`src/rtl/vmu_accumulator.sv`:
```
// Purpose : sums `len` signed Q4.14 products from the VMU multiplier into one saturated inner product.
// Latency : last product taken at edge t -> out_valid high after edge t+1; len==0 -> out_valid after the start edge.
// Backpress: result held in DONE until out_valid&out_ready; in_valid beats outside ACC are dropped, start ignored while busy.
//
// Ports:
//   clk, rst          clock (rising edge), asynchronous active-low reset
//   start, len        begin an operation of `len` beats (len sampled with start)
//   in_valid, in_data one signed DATA_W product per valid cycle
//   busy              high from accepted start until result accepted
//   out_valid/out_ready/out_data/out_sat  result handshake, saturated sum, clip flag
module vmu_accumulator #(
  parameter int DATA_W = 19,
  parameter int LEN_W  = 8,
  parameter int ACC_W  = 27
) (
  input  logic              clk,
  input  logic              rst,
  input  logic              start,
  input  logic [LEN_W-1:0]  len,
  input  logic              in_valid,
  input  logic [DATA_W-1:0] in_data,
  output logic              busy,
  output logic              out_valid,
  input  logic              out_ready,
  output logic [DATA_W-1:0] out_data,
  output logic              out_sat
);

  typedef enum logic [1:0] {
    S_IDLE = 2'd0,
    S_ACC  = 2'd1,
    S_DONE = 2'd2
  } state_t;

  state_t state_q, state_d;

  logic [ACC_W-1:0]  acc_q, acc_d;
  logic [LEN_W-1:0]  cnt_q, cnt_d;
  logic [LEN_W-1:0]  len_q, len_d;
  logic              last_q, last_d;   // final beat has been summed; clip happens next cycle
  logic [DATA_W-1:0] res_q, res_d;
  logic              sat_q, sat_d;

  // ---------------------------------------------------------------------------
  // Shared combinational terms
  // ---------------------------------------------------------------------------
  logic [ACC_W-1:0]    in_ext;
  logic [LEN_W:0]      cnt_inc;
  logic                beat_take;
  logic                beat_last;
  logic                handshake;
  logic                start_ok;
  logic                len_zero;
  logic [ACC_W-DATA_W:0] acc_hi;
  logic                fits;
  logic [DATA_W-1:0]   clip_val;

  assign in_ext = {{(ACC_W-DATA_W){in_data[DATA_W-1]}}, in_data};

  // One extra bit so a count of 2^LEN_W-1 compares cleanly and never wraps.
  assign cnt_inc = {1'b0, cnt_q} + {{LEN_W{1'b0}}, 1'b1};

  // Once the last beat is in, further in_valid beats are ignored while the
  // result is clipped and registered.
  assign beat_take = (state_q == S_ACC) && !last_q && in_valid;
  assign beat_last = beat_take && (cnt_inc == {1'b0, len_q});

  assign handshake = (state_q == S_DONE) && out_ready;

  // A new operation may start from IDLE or in the same cycle the held result
  // is accepted, so back-to-back operations have no idle bubble.
  assign start_ok = start && ((state_q == S_IDLE) || handshake);
  assign len_zero = (len == '0);

  // The sum fits in DATA_W iff every bit from the DATA_W sign bit upward
  // agrees; otherwise the accumulator sign picks the rail.
  assign acc_hi   = acc_q[ACC_W-1:DATA_W-1];
  assign fits     = (&acc_hi) || !(|acc_hi);
  assign clip_val = acc_q[ACC_W-1] ? {1'b1, {(DATA_W-1){1'b0}}}
                                   : {1'b0, {(DATA_W-1){1'b1}}};

  // ---------------------------------------------------------------------------
  // State register
  // ---------------------------------------------------------------------------
  always_ff @(posedge clk or negedge rst) begin
    if (!rst) begin
      state_q <= S_IDLE;
    end else begin
      state_q <= state_d;
    end
  end

  // ---------------------------------------------------------------------------
  // Next-state logic
  // ---------------------------------------------------------------------------
  always_comb begin
    state_d = state_q;
    case (state_q)
      S_IDLE: begin
        if (start_ok) begin
          state_d = len_zero ? S_DONE : S_ACC;
        end
      end
      S_ACC: begin
        if (last_q) begin
          state_d = S_DONE;
        end
      end
      S_DONE: begin
        if (handshake) begin
          if (start_ok) begin
            state_d = len_zero ? S_DONE : S_ACC;
          end else begin
            state_d = S_IDLE;
          end
        end
      end
      default: state_d = S_IDLE;
    endcase
  end

  // ---------------------------------------------------------------------------
  // Datapath registers
  // ---------------------------------------------------------------------------
  always_ff @(posedge clk or negedge rst) begin
    if (!rst) begin
      acc_q  <= '0;
      cnt_q  <= '0;
      len_q  <= '0;
      last_q <= 1'b0;
      res_q  <= '0;
      sat_q  <= 1'b0;
    end else begin
      acc_q  <= acc_d;
      cnt_q  <= cnt_d;
      len_q  <= len_d;
      last_q <= last_d;
      res_q  <= res_d;
      sat_q  <= sat_d;
    end
  end

  always_comb begin
    acc_d  = acc_q;
    cnt_d  = cnt_q;
    len_d  = len_q;
    last_d = last_q;
    res_d  = res_q;
    sat_d  = sat_q;

    if (start_ok) begin
      len_d  = len;
      acc_d  = '0;
      cnt_d  = '0;
      last_d = 1'b0;
      if (len_zero) begin
        // Empty vector: the result is an exact zero, available next cycle.
        res_d = '0;
        sat_d = 1'b0;
      end
    end else if (beat_take) begin
      acc_d  = acc_q + in_ext;
      cnt_d  = cnt_inc[LEN_W-1:0];
      last_d = beat_last;
    end else if ((state_q == S_ACC) && last_q) begin
      // Clip only the completed sum; the wide accumulator never wraps.
      last_d = 1'b0;
      if (fits) begin
        res_d = acc_q[DATA_W-1:0];
        sat_d = 1'b0;
      end else begin
        res_d = clip_val;
        sat_d = 1'b1;
      end
    end
  end

  // ---------------------------------------------------------------------------
  // Outputs
  // ---------------------------------------------------------------------------
  always_comb begin
    busy      = (state_q != S_IDLE);
    out_valid = (state_q == S_DONE);
    out_data  = res_q;
    out_sat   = sat_q;
  end

endmodule

```
`config.mk`:
```
export PLATFORM = ihp-sg13g2
export DESIGN_NAME = vmu_accumulator
export DESIGN_NICKNAME = d
export VERILOG_FILES = /design/src/rtl/vmu_accumulator.sv
export SDC_FILE = /design/constraint.sdc
export NUM_CORES = 1
export LEC_CHECK = 0
export ABC_AREA = 1
export BUFFER_PORTS_ARGS = -buffer_cell sg13g2_buf_2
export CORE_UTILIZATION = 24
export CTS_CLUSTER_SIZE = 4
export DETAILED_ROUTE_END_ITERATION = 12
export PLACE_DENSITY = 0.4
export SYNTH_ARGS = -nofsm -noshare
export SYNTH_HDL_FRONTEND = slang
export SYNTH_SLANG_ARGS = --single-unit
```
`constraint.sdc`:
```
create_clock -name clk -period 4.7 [get_ports clk]
set_input_delay 0.94 -clock clk [delete_from_list [all_inputs] [get_ports clk]]
set_output_delay 0.94 -clock clk [all_outputs]
set_load 0.02 [all_outputs]
```
==> results of run 1 <==
==> where the power goes <==
group          internal, mW  switching (mW)
Clock                 0.518           0.214
Sequential             1.08           0.128
Combinational         0.331           0.458
Total                  1.93           0.800
==> kinds of logic (layout without fill, tap and decap cells) <==
kind of cell | after synthesis | count (layout) | synth area share, %
XOR/XNOR | 34 | 34 | 6.79
flip-flops | 66 | 66 | 44.5
multiplexers | 5 | 5 | 1.25
buffers and inverters | 99 | 193 | 8.21
AO/OA/AOI/OAI | 104 | 104 | 13.2
AND/OR/NAND/NOR | 229 | 229 | 26.1
==> registers in the layout, indices dropped and copies added, names as in the netlist <==
signal / flops
acc_q: 27
cnt_q: 8
last_q: 1
len_q: 8
out_data: 19
out_sat: 1
state_q: 2
==> final cells by class <==
type | instances | area share (%)
clock inverters | 14 | 0.884
clock buffers | 17 | 8.69
repair buffers | 80 | 7.85
inverters | 82 | 5.20
multi-input cells | 372 | 39.9
flip-flops and latches | 66 | 37.5
==> metrics by stage <==
step	worst slack, ps	hold WS, ps	cells	area [um2]	util, %
global placement	1840	287	600	7790	26.4
CTS	2100	300	631	8620	29.2
global route	1890	318	631	8620	29.2
floorplan	2140	277	537	7270	-
detailed placement	1790	290	600	7790	26.4
finish	2100	297	631	8620	29.2
==> layout by cell type, fill, tap and decap left out, types with 5 or more instances in the layout <==
| master | synthesis | final |
|---|---|---|
| a21oi_1 | 20 | 20 |
| inv_1 | 81 | 95 |
| mux2_1 | 5 | 5 |
| xnor2_1 | 15 | 15 |
| o21ai_1 | 80 | 80 |
| nand3_1 | 26 | 26 |
| nor4_1 | 5 | 5 |
| buf_1 | 14 | 27 |
| nor2_1 | 45 | 45 |
| buf_16 | 0 | 16 |
| nand2_2 | 16 | 16 |
| buf_2 | 1 | 53 |
| dfrbpq_1 | 66 | 66 |
| nand2_1 | 103 | 103 |
| xor2_1 | 19 | 19 |
==> routing by layer <==
metal   GRT usage [%]  wire length, um  share of wire, %  vias up
Metal2           10.9             7440                51     1510
Metal5              0                0                 0        -
Metal1              -                -                 -     1935
Metal4          0.120              283               1.9        0
Metal3           8.06             6920                47       42
==> worst register-to-register path: cells and delay by family, from the launching register on <==
family	cells	stage delay, ps
and+or+nand+nor	21	1490
AOI/OAI and AO/OA	2	300
DFF	1	210
==> how the worst max path moves through the flow <==
stage,from,end,slack [ps],cells past startpoint
5_1_grt,in_data[0],acc_q[26],1890,24
4_1_cts,in_data[0],acc_q[26],2100,24
6_report,in_data[0],acc_q[26],2100,24
3_3_place_gp,in_data[0],acc_q[26],1840,24
3_5_place_dp,in_data[0],acc_q[26],1790,24
2_1_floorplan,in_data[0],acc_q[26],2140,23
==> results.sh, run 1 <==
export IMPL_maxCapViolations=0
export IMPL_cts_resized=0
export IMPL_worst_pin_slew_ps=513
export IMPL_finalHoldViolations=0
export IMPL_yosys_top_cells_count="103 x nand2_1, 81 x inv_1, 80 x o21ai_1, 66 x dfrbpq_1, 45 x nor2_1"
export IMPL_cts_buffers=17
export IMPL_critPathCaptureType="register"
export IMPL_postCtsSetupRepairBufs=0
export IMPL_yosysTopAreaCell="dfrbpq_1"
export IMPL_setup_viol_count_final=0
export IMPL_period_needed_ps=2600
export IMPL_hold_class="register to register"
export IMPL_fmax_mhz=385
export IMPL_synth_net_count=569
export IMPL_vdd_drop_max_uv=4200
export IMPL_critPathRequiredTime_ps=4870
export IMPL_r2r_slack_ps=2590
export IMPL_synth_top_cell_area_share_pct=44.5
export IMPL_cpPeakStageDelay_ps=160
export IMPL_die_height_um=209
export IMPL_io_pin_count=54
export IMPL_timing_rr_start="acc_q[0]"
export IMPL_crit_slowest_cell="o21ai_1"
export IMPL_grt_pass1_vias=3707
export IMPL_wirelength_um=14600
export IMPL_n_antenna_cell=0
export IMPL_hpwlAfterDp_um=11700
export IMPL_synth_avg_cell_area_um2=13.5
export IMPL_wire_per_inst_um=23.2
export IMPL_ys_ff_latch=66
export IMPL_arrival_ps=2770
export IMPL_cts_root_buf="buf_8"
export IMPL_cts_tree="done"
export IMPL_rsz0062_at_grt="no"
export IMPL_clkTransAtPathRegs_ps=30
export IMPL_power_density_nw_per_um2=317
export IMPL_tns_ps=0
export IMPL_status="complete, but fails checks"
export IMPL_num_tap_cells=0
export IMPL_start_kind="input port"
export IMPL_critPathTopFamily="simple AND/OR/NAND/NOR gates"
export IMPL_drtAntennaViolNets=0
export IMPL_drv_fanout=1
export IMPL_grt_pass1_wl_um=23500
export IMPL_firstDrtPassIters=4
export IMPL_holdPathEnd="out_data[5]"
export IMPL_clock_skew_ps=18.6
export IMPL_syn_inst=537
export IMPL_cp_cell_sequence="buf_2 -> nand2_2 -> o21ai_1 -> nand2_2 -> nand3_1 -> nand3_1 -> nand2_2 -> nand3_1 -> nand2_2 -> nand3_1 -> nand2_2 -> nand2_2 -> nand2_2 -> nand2_2 -> nand2_2 -> nand2_2 -> nand2_2 -> nand2_2 -> nand2_2 -> nand3_1 -> o21ai_1 -> nand2_1 -> nand2_1 -> nor2b_2"
export IMPL_drv_slew=0
export IMPL_nNetsFinal=651
export IMPL_syn_cell_area_um2=7270
export IMPL_h_tree_depth=4
export IMPL_grt_max_degree=17
export IMPL_synth_area_top_cells="dfrbpq_1 44%, nand2_1 10%, o21ai_1 10%, inv_1 6.1%, nor2_1 4.5%"
export IMPL_row_count=45
export IMPL_violations="max-fanout violations"
export IMPL_critPathKind="input port to register"
export IMPL_antenna_found_initial=0
export IMPL_leakage_nw=1340
export IMPL_drive_above_1_share_pct=15.2
export IMPL_power_mw=2.73
export IMPL_regToRegEndpoint="acc_q[26]"
export IMPL_overflow=0
export IMPL_timing_critical_path_mode_cell="nand2_2"
export IMPL_yosysMostFrequentCell="nand2_1"
export IMPL_io_buffers=53
export IMPL_ys_flop_type="dfrbpq_1"
export IMPL_relSlewSlack_pct=79.5
export IMPL_multiInputGateArea_um2=3440
export IMPL_register_area_um2=3230
export IMPL_ys_types=30
export IMPL_cp_max_fo=4
export IMPL_ys_seq_area_share_pct=44.5
export IMPL_area_growth_syn_to_layout_pct=18.6
export IMPL_worstHoldStart="out_data[5]"
export IMPL_post_route_drc_count=0
export IMPL_synth_warnings=1
export IMPL_min_path_cells=2
export IMPL_rr_worst_depth=23
export IMPL_dr_total_vias=3487
export IMPL_grt_usage_pct=4.70
export IMPL_place_gp_congestion=0.486
export IMPL_via_per_inst=5.53
export IMPL_start_util_pct=24.7
export IMPL_drt_iter0_drc=178
export IMPL_die_x_um=209
export IMPL_core_um2=29500
export IMPL_critPathBufInv=1
export IMPL_dieArea_um2=43700
export IMPL_clock_latency_ps=310
export IMPL_fillers=2022
export IMPL_clockBufferDepth=2
export IMPL_hold_buffers=0
export IMPL_cts_sinks=66
export IMPL_period_share_pct=55.3
Note: power is estimated with default switching activity, not from simulation.
==> inputs of run 2 (changes only) <==
--- a/config.mk
+++ b/config.mk
@@ -5,12 +5,12 @@
 export SDC_FILE = /design/constraint.sdc
 export NUM_CORES = 1
 export LEC_CHECK = 0
-export ABC_AREA = 1
+export ABC_AREA = 0
 export BUFFER_PORTS_ARGS = -buffer_cell sg13g2_buf_2
 export CORE_UTILIZATION = 24
 export CTS_CLUSTER_SIZE = 4
 export DETAILED_ROUTE_END_ITERATION = 12
-export PLACE_DENSITY = 0.4
+export PLACE_DENSITY = 0.41
 export SYNTH_ARGS = -nofsm -noshare
 export SYNTH_HDL_FRONTEND = slang
 export SYNTH_SLANG_ARGS = --single-unit
==> constraint.sdc (replaced) <==
create_clock -name clk -period 2.2 [get_ports clk]
set_input_delay 0.44 -clock clk [delete_from_list [all_inputs] [get_ports clk]]
set_output_delay 0.44 -clock clk [all_outputs]
set_load 0.02 [all_outputs]
==> run 2 against run 1 <==
The run still ends with max-fanout violations unresolved. Register-to-register slack got worse by 2300 ps. Via count increased by 11%. Global-route usage increased by 0.17 points. Die area increased by 9.0%. Critical path type is now register to register. Largest cell class unchanged. Critical path depth decreased by 13. Sequential share of layout area decreased by 2.0 points. Cell area increased by 5.7%.
==> results.sh, run 2 <==
export IMPL_status="complete, but fails checks"
export IMPL_violations="max-fanout violations"
export IMPL_num_tap_cells=0
export IMPL_cts_buffers=17
export IMPL_top_register="acc_q"
export IMPL_synth_net_count=573
export IMPL_core_um2=33200
export IMPL_cts_sinks=66
export IMPL_wl_metal2_um=9160
export IMPL_overflow=0
export IMPL_period_share_pct=86.3
export IMPL_area_growth_syn_to_layout_pct=13.1
export IMPL_wirelength_um=16900
export IMPL_io_pin_count=54
export IMPL_drt_iter0_drc=197
export IMPL_relSlewSlack_pct=85.0
export IMPL_die_height_um=218
export IMPL_regToRegEndpoint="acc_q[18]"
export IMPL_start_kind="register"
export IMPL_synth_area_top_cells="dfrbpq_1 40%, o21ai_1 9.2%, nand2_1 5.2%, a21o_1 4.7%, nor2_1 4.7%"
export IMPL_ys_ff_latch=66
export IMPL_grt_usage_pct=4.87
export IMPL_routed_wl_metal3_um=7430
export IMPL_antenna_found_initial=0
export IMPL_leakage_nw=1550
export IMPL_rr_worst_depth=11
export IMPL_final_common_cell="o21ai_1"
export IMPL_yosysTopAreaCell="dfrbpq_1"
export IMPL_timing_rr_start="acc_q[1]"
export IMPL_pwr_share_clk_pct=26.0
export IMPL_worst_pin_slew_ps=377
export IMPL_drtAntennaViolNets=0
export IMPL_critPathTopFamily="compound AO/OA/AOI/OAI gates"
export IMPL_p_sw_share_pct=30.5
export IMPL_dieArea_um2=47600
export IMPL_synth_warnings=1
export IMPL_combPwrFrac_pct=31.5
export IMPL_cts_root_buf="buf_8"
export IMPL_dr_total_vias=3863
export IMPL_cpPeakStageDelay_ps=250
export IMPL_design_area_um2=9110
export IMPL_whs_ps=283
export IMPL_yosysMostFrequentCell="o21ai_1"
export IMPL_clock_skew_ps=22.2
export IMPL_clkTransAtPathRegs_ps=30
export IMPL_arrival_ps=2070
export IMPL_postCtsSetupRepairBufs=0
export IMPL_finalHoldViolations=0
export IMPL_period_needed_ps=1900
export IMPL_critPathRequiredTime_ps=2370
export IMPL_post_route_drc_count=0
export IMPL_start_util_pct=24.3
export IMPL_layout_common_cells="82 x o21ai_1, 65 x dfrbpq_1, 59 x buf_2"
export IMPL_grt_max_degree=17
export IMPL_clock_latency_ps=310
export IMPL_clockBufferDepth=2
export IMPL_crit_slowest_cell="or4_1"
export IMPL_nNetsFinal=647
export IMPL_fin_ws_ps=302
export IMPL_fmax_mhz=527
export IMPL_syn_cell_area_um2=8060
export IMPL_critPathCapture="acc_q[18]"
export IMPL_place_gp_congestion=0.480
export IMPL_cp_num_cells=11
export IMPL_die_x_um=218
export IMPL_synth_avg_cell_area_um2=14.9
export IMPL_h_tree_depth=4
export IMPL_syn_inst=541
export IMPL_power_mw=6.07
export IMPL_yosys_top_cells_count="82 x o21ai_1, 66 x dfrbpq_1, 58 x nand2_1, 52 x nor2_1, 30 x a21o_1"
export IMPL_hpwlAfterDp_um=13300
export IMPL_maxCapViolations=0
export IMPL_ys_seq_area_share_pct=40.1
export IMPL_r2r_slack_ps=300
export IMPL_grt_pass1_vias=4014
export IMPL_largest_reg_flops=27
export IMPL_ys_flop_type="dfrbpq_1"
export IMPL_row_count=48
export IMPL_tns_ps=0
export IMPL_drv_fanout=1
export IMPL_io_buffers=53
export IMPL_drive_above_1_share_pct=14.5
export IMPL_firstDrtPassIters=4
export IMPL_grt_pass1_wl_um=26600
export IMPL_p_switching_mw=1.85
export IMPL_cp_cell_sequence="a22oi_1 -> or4_1 -> a21oi_1 -> or2_1 -> a221oi_1 -> o21ai_1 -> a21o_1 -> buf_2 -> xnor2_1 -> a21o_1 -> a21o_1"
export IMPL_rsz0062_at_grt="no"
export IMPL_utilization_pct=27.5
export IMPL_power_density_nw_per_um2=666
export IMPL_cts_tree="done"
export IMPL_wl_metal4_um=283
export IMPL_n_antenna_cell=0
export IMPL_final_cells=627
export IMPL_dpl_cell_area_um2=8280
export IMPL_crit_start="acc_q[1]"
export IMPL_critPathCaptureType="register"
export IMPL_drv_slew=0
export IMPL_dp_cells=596
export IMPL_vdd_drop_max_uv=8690
export IMPL_timing_critical_path_mode_cell="a21o_1"
export IMPL_critPathBufInv=1
export IMPL_seq_power_share_pct=42.5
export IMPL_power_internal_mw=4.22
export IMPL_synth_top_cell_area_share_pct=40.1
export IMPL_cp_max_fo=5
export IMPL_ys_types=37
export IMPL_hold_class="register to register"
export IMPL_setup_viol_count_final=0
export IMPL_preCtsSetupSlack_ps=25.3
export IMPL_critPathKind="register to register"
export IMPL_via_per_inst=6.16
export IMPL_wire_per_inst_um=26.9
run 2: cell types whose count changed after synthesis, moves of 15 or more:
cell,before,now
a21o_1,3,30
inv_1,81,25
nand2_1,103,58
nand2_2,16,0
nand3_1,26,11
run 2: cell type report:
cell class                      count  area (um2)
Sequential cell                    66        3240
Fill cell                        2290       24100
Inverter                           26         171
Multi-Input combinational cell    405        4050
Clock inverter                     14        76.2
Clock buffer                       17         749
Timing Repair Buffer               99         833
run 2: kinds of logic (layout without fill, tap and decap cells):
group           Yosys count  count (layout)  share of synthesized area [%]
simple gates            212             212                           23.1
mux                      12              12                           2.72
buf+inv                  70             156                           9.66
xor+xnor                 29              29                           5.22
flops                    66              66                           40.1
compound gates          152             152                           19.2
run 2: power groups by stage:
stage	clock [mW]	sequential (mW)	combinational (mW)
global route	1.67	2.64	2.14
finish	1.58	2.58	1.91
CTS	1.61	2.59	1.93
detailed placement	0	2.60	1.92
global placement	0	2.59	1.90
floorplan	0	2.55	1.55
run 2: tightest hold or removal path, cell delays in order, from the launching register on:
cell	delay, ps
dfrbpq_1	170
nand2_1	40
o21ai_1	40
run 2: how the worst min path moves through the flow:
stage,depth (start not counted),slack [ps],end,start
6_report,2,280,out_data[2],out_data[2]
3_5_place_dp,2,280,out_data[2],out_data[2]
2_1_floorplan,2,270,acc_q[24],acc_q[24]
4_1_cts,2,290,out_data[2],out_data[2]
5_1_grt,2,300,out_data[2],out_data[2]
3_3_place_gp,2,270,out_data[14],out_data[14]
run 2: timing repair:
item | in CTS | in global routing
endpoints found under the setup margin | 0 | 1
hold buffers | 0 | 0
gates resized for setup | 0 | 1
run 2: layer usage:
| metal | global-route usage, % | up-vias | share of wire (%) |
|---|---|---|---|
| Metal2 | 12.2 | 1762 | 54 |
| Metal3 | 7.69 | 44 | 44 |
| Metal5 | 0 | - | 0 |
| Metal4 | 0.102 | 0 | 1.7 |
| Metal1 | - | 2057 | - |
==> inputs of run 3 (changes only) <==
--- a/config.mk
+++ b/config.mk
@@ -7,10 +7,10 @@
 export LEC_CHECK = 0
 export ABC_AREA = 0
 export BUFFER_PORTS_ARGS = -buffer_cell sg13g2_buf_2
-export CORE_UTILIZATION = 24
+export CORE_UTILIZATION = 45
 export CTS_CLUSTER_SIZE = 4
 export DETAILED_ROUTE_END_ITERATION = 12
-export PLACE_DENSITY = 0.41
+export PLACE_DENSITY = 0.68
 export SYNTH_ARGS = -nofsm -noshare
 export SYNTH_HDL_FRONTEND = slang
 export SYNTH_SLANG_ARGS = --single-unit
==> run 3 against run 2 <==
The flow still finishes with violations (max-fanout violations). Largest power group unchanged. Total power decreased by 12%. First-iteration DRC count increased by 13%. Maximum frequency decreased by 3.9%. Cell count decreased by 0.16%.
==> results.sh, run 3 (synthesis gave the netlist of run 2 again) <==
export IMPL_design_area_um2=8730
export IMPL_wirelength_um=14400
export IMPL_critPathRequiredTime_ps=2410
export IMPL_drtAntennaViolNets=0
export IMPL_dpl_cell_area_um2=8260
export IMPL_fmax_mhz=506
export IMPL_drv_fanout=1
export IMPL_dieArea_um2=28500
export IMPL_power_internal_mw=3.65
export IMPL_p_sw_share_pct=31.8
export IMPL_area_growth_syn_to_layout_pct=8.33
export IMPL_clock_latency_ps=330
export IMPL_grt_pass1_wl_um=24000
export IMPL_n_antenna_cell=0
export IMPL_relSlewSlack_pct=88.3
export IMPL_hold_buffers=0
export IMPL_drv_slew=0
export IMPL_rsz0062_at_grt="no"
export IMPL_cp_max_fo=8
export IMPL_postCtsSetupRepairBufs=0
export IMPL_num_tap_cells=0
export IMPL_io_pin_count=54
export IMPL_overflow=0
export IMPL_seq_power_share_pct=48.2
export IMPL_largest_reg_flops=27
export IMPL_antenna_found_initial=0
export IMPL_final_common_cell="o21ai_1"
export IMPL_die_x_um=169
export IMPL_place_gp_congestion=0.460
export IMPL_cts_sinks=66
export IMPL_p_switching_mw=1.70
export IMPL_wire_per_inst_um=23.0
export IMPL_grt_max_degree=17
export IMPL_fillers=1066
export IMPL_die_height_um=169
export IMPL_start_util_pct=45.6
export IMPL_critPathKind="register to register"
export IMPL_setup_viol_count_final=0
export IMPL_io_buffers=53
export IMPL_h_tree_depth=4
export IMPL_tns_ps=0
export IMPL_cts_root_buf="buf_4"
export IMPL_grt_pass1_vias=3940
export IMPL_combPwrFrac_pct=34.5
export IMPL_maxCapViolations=0
export IMPL_vdd_drop_max_uv=17200
export IMPL_cts_resized=0
export IMPL_period_share_pct=89.8
export IMPL_dr_total_vias=3900
export IMPL_power_density_nw_per_um2=613
export IMPL_cts_tree="done"
export IMPL_violations="max-fanout violations"
export IMPL_drive_above_1_share_pct=13.6
export IMPL_finalHoldViolations=0
export IMPL_arrival_ps=2190
export IMPL_worst_pin_slew_ps=293
export IMPL_firstDrtPassIters=4
export IMPL_clockBufferDepth=2
export IMPL_core_um2=17700
export IMPL_critPathCaptureType="register"
export IMPL_row_count=35
export IMPL_post_route_drc_count=0
export IMPL_period_needed_ps=1980
export IMPL_start_kind="register"
export IMPL_leakage_nw=599
export IMPL_via_per_inst=6.23
export IMPL_hpwlAfterDp_um=11300
export IMPL_preCtsSetupSlack_ps=3.22
export IMPL_grt_usage_pct=7.19
export IMPL_status="complete, but fails checks"
export IMPL_drt_iter0_drc=222
export IMPL_layout_common_cells="82 x o21ai_1, 66 x dfrbpq_1, 58 x nand2_1"
export IMPL_pwr_share_clk_pct=17.3
export IMPL_fin_ws_ps=224
export IMPL_nNetsFinal=646
export IMPL_cts_buffers=17
export IMPL_top_register="acc_q"
export IMPL_hold_class="register to register"
export IMPL_clkTransAtPathRegs_ps=30
export IMPL_clock_skew_ps=3.59
## run 3: stage by stage
step	hold WS (ps)	instances	utilization, %	total power, mW
detailed placement	276	595	46.8	4.43
floorplan	272	541	-	4.10
global route	286	626	49.4	5.72
finish	281	626	49.4	5.35
global placement	273	595	46.8	4.37
CTS	285	626	49.4	5.38
## run 3: worst paths after layout
kind,startpoint,end,slack (ps),depth (start not counted)
max,acc_q[7],acc_q[19],220,11
min,out_data[2],out_data[2],280,2
max reg2reg,acc_q[7],acc_q[19],220,11
min reg2reg,out_data[2],out_data[2],280,2
max in group asynchronous,rst,acc_q[11],1310,3
min in group asynchronous,rst,cnt_q[2],360,1
## run 3: layer usage
metal | wire (um) | global-route usage, %
Metal5 | 0 | 0
Metal4 | 537 | 0.0320
Metal3 | 6110 | 10.8
Metal2 | 7770 | 18.9
## run 3: final cells by class
type / instances / area [um2] / area share, %
clock buffers: 17 / 392 / 4.49
clock inverters: 14 / 76.2 / 0.873
inverters: 26 / 171 / 1.95
multi-input cells: 405 / 4050 / 46.4
flip-flops and latches: 66 / 3230 / 37.0
repair buffers: 98 / 811 / 9.29
## run 3: critical path: stages, from the launching register on
cell      delay [ps]
dfrbpq_1         250
a21oi_2          100
o21ai_1           70
a221oi_1         280
o21ai_1          130
a221oi_1         220
o21ai_1          120
buf_1            120
a21oi_2          110
mux2_1           200
a21o_1           130
a21o_1           120
## run 3: power groups by stage
stage	clock network, mW	logic [mW]	registers [mW]
floorplan	0	1.55	2.55
global placement	0	1.78	2.59
detailed placement	0	1.84	2.60
CTS	0.948	1.85	2.58
finish	0.926	1.84	2.58
global route	1.01	2.08	2.64
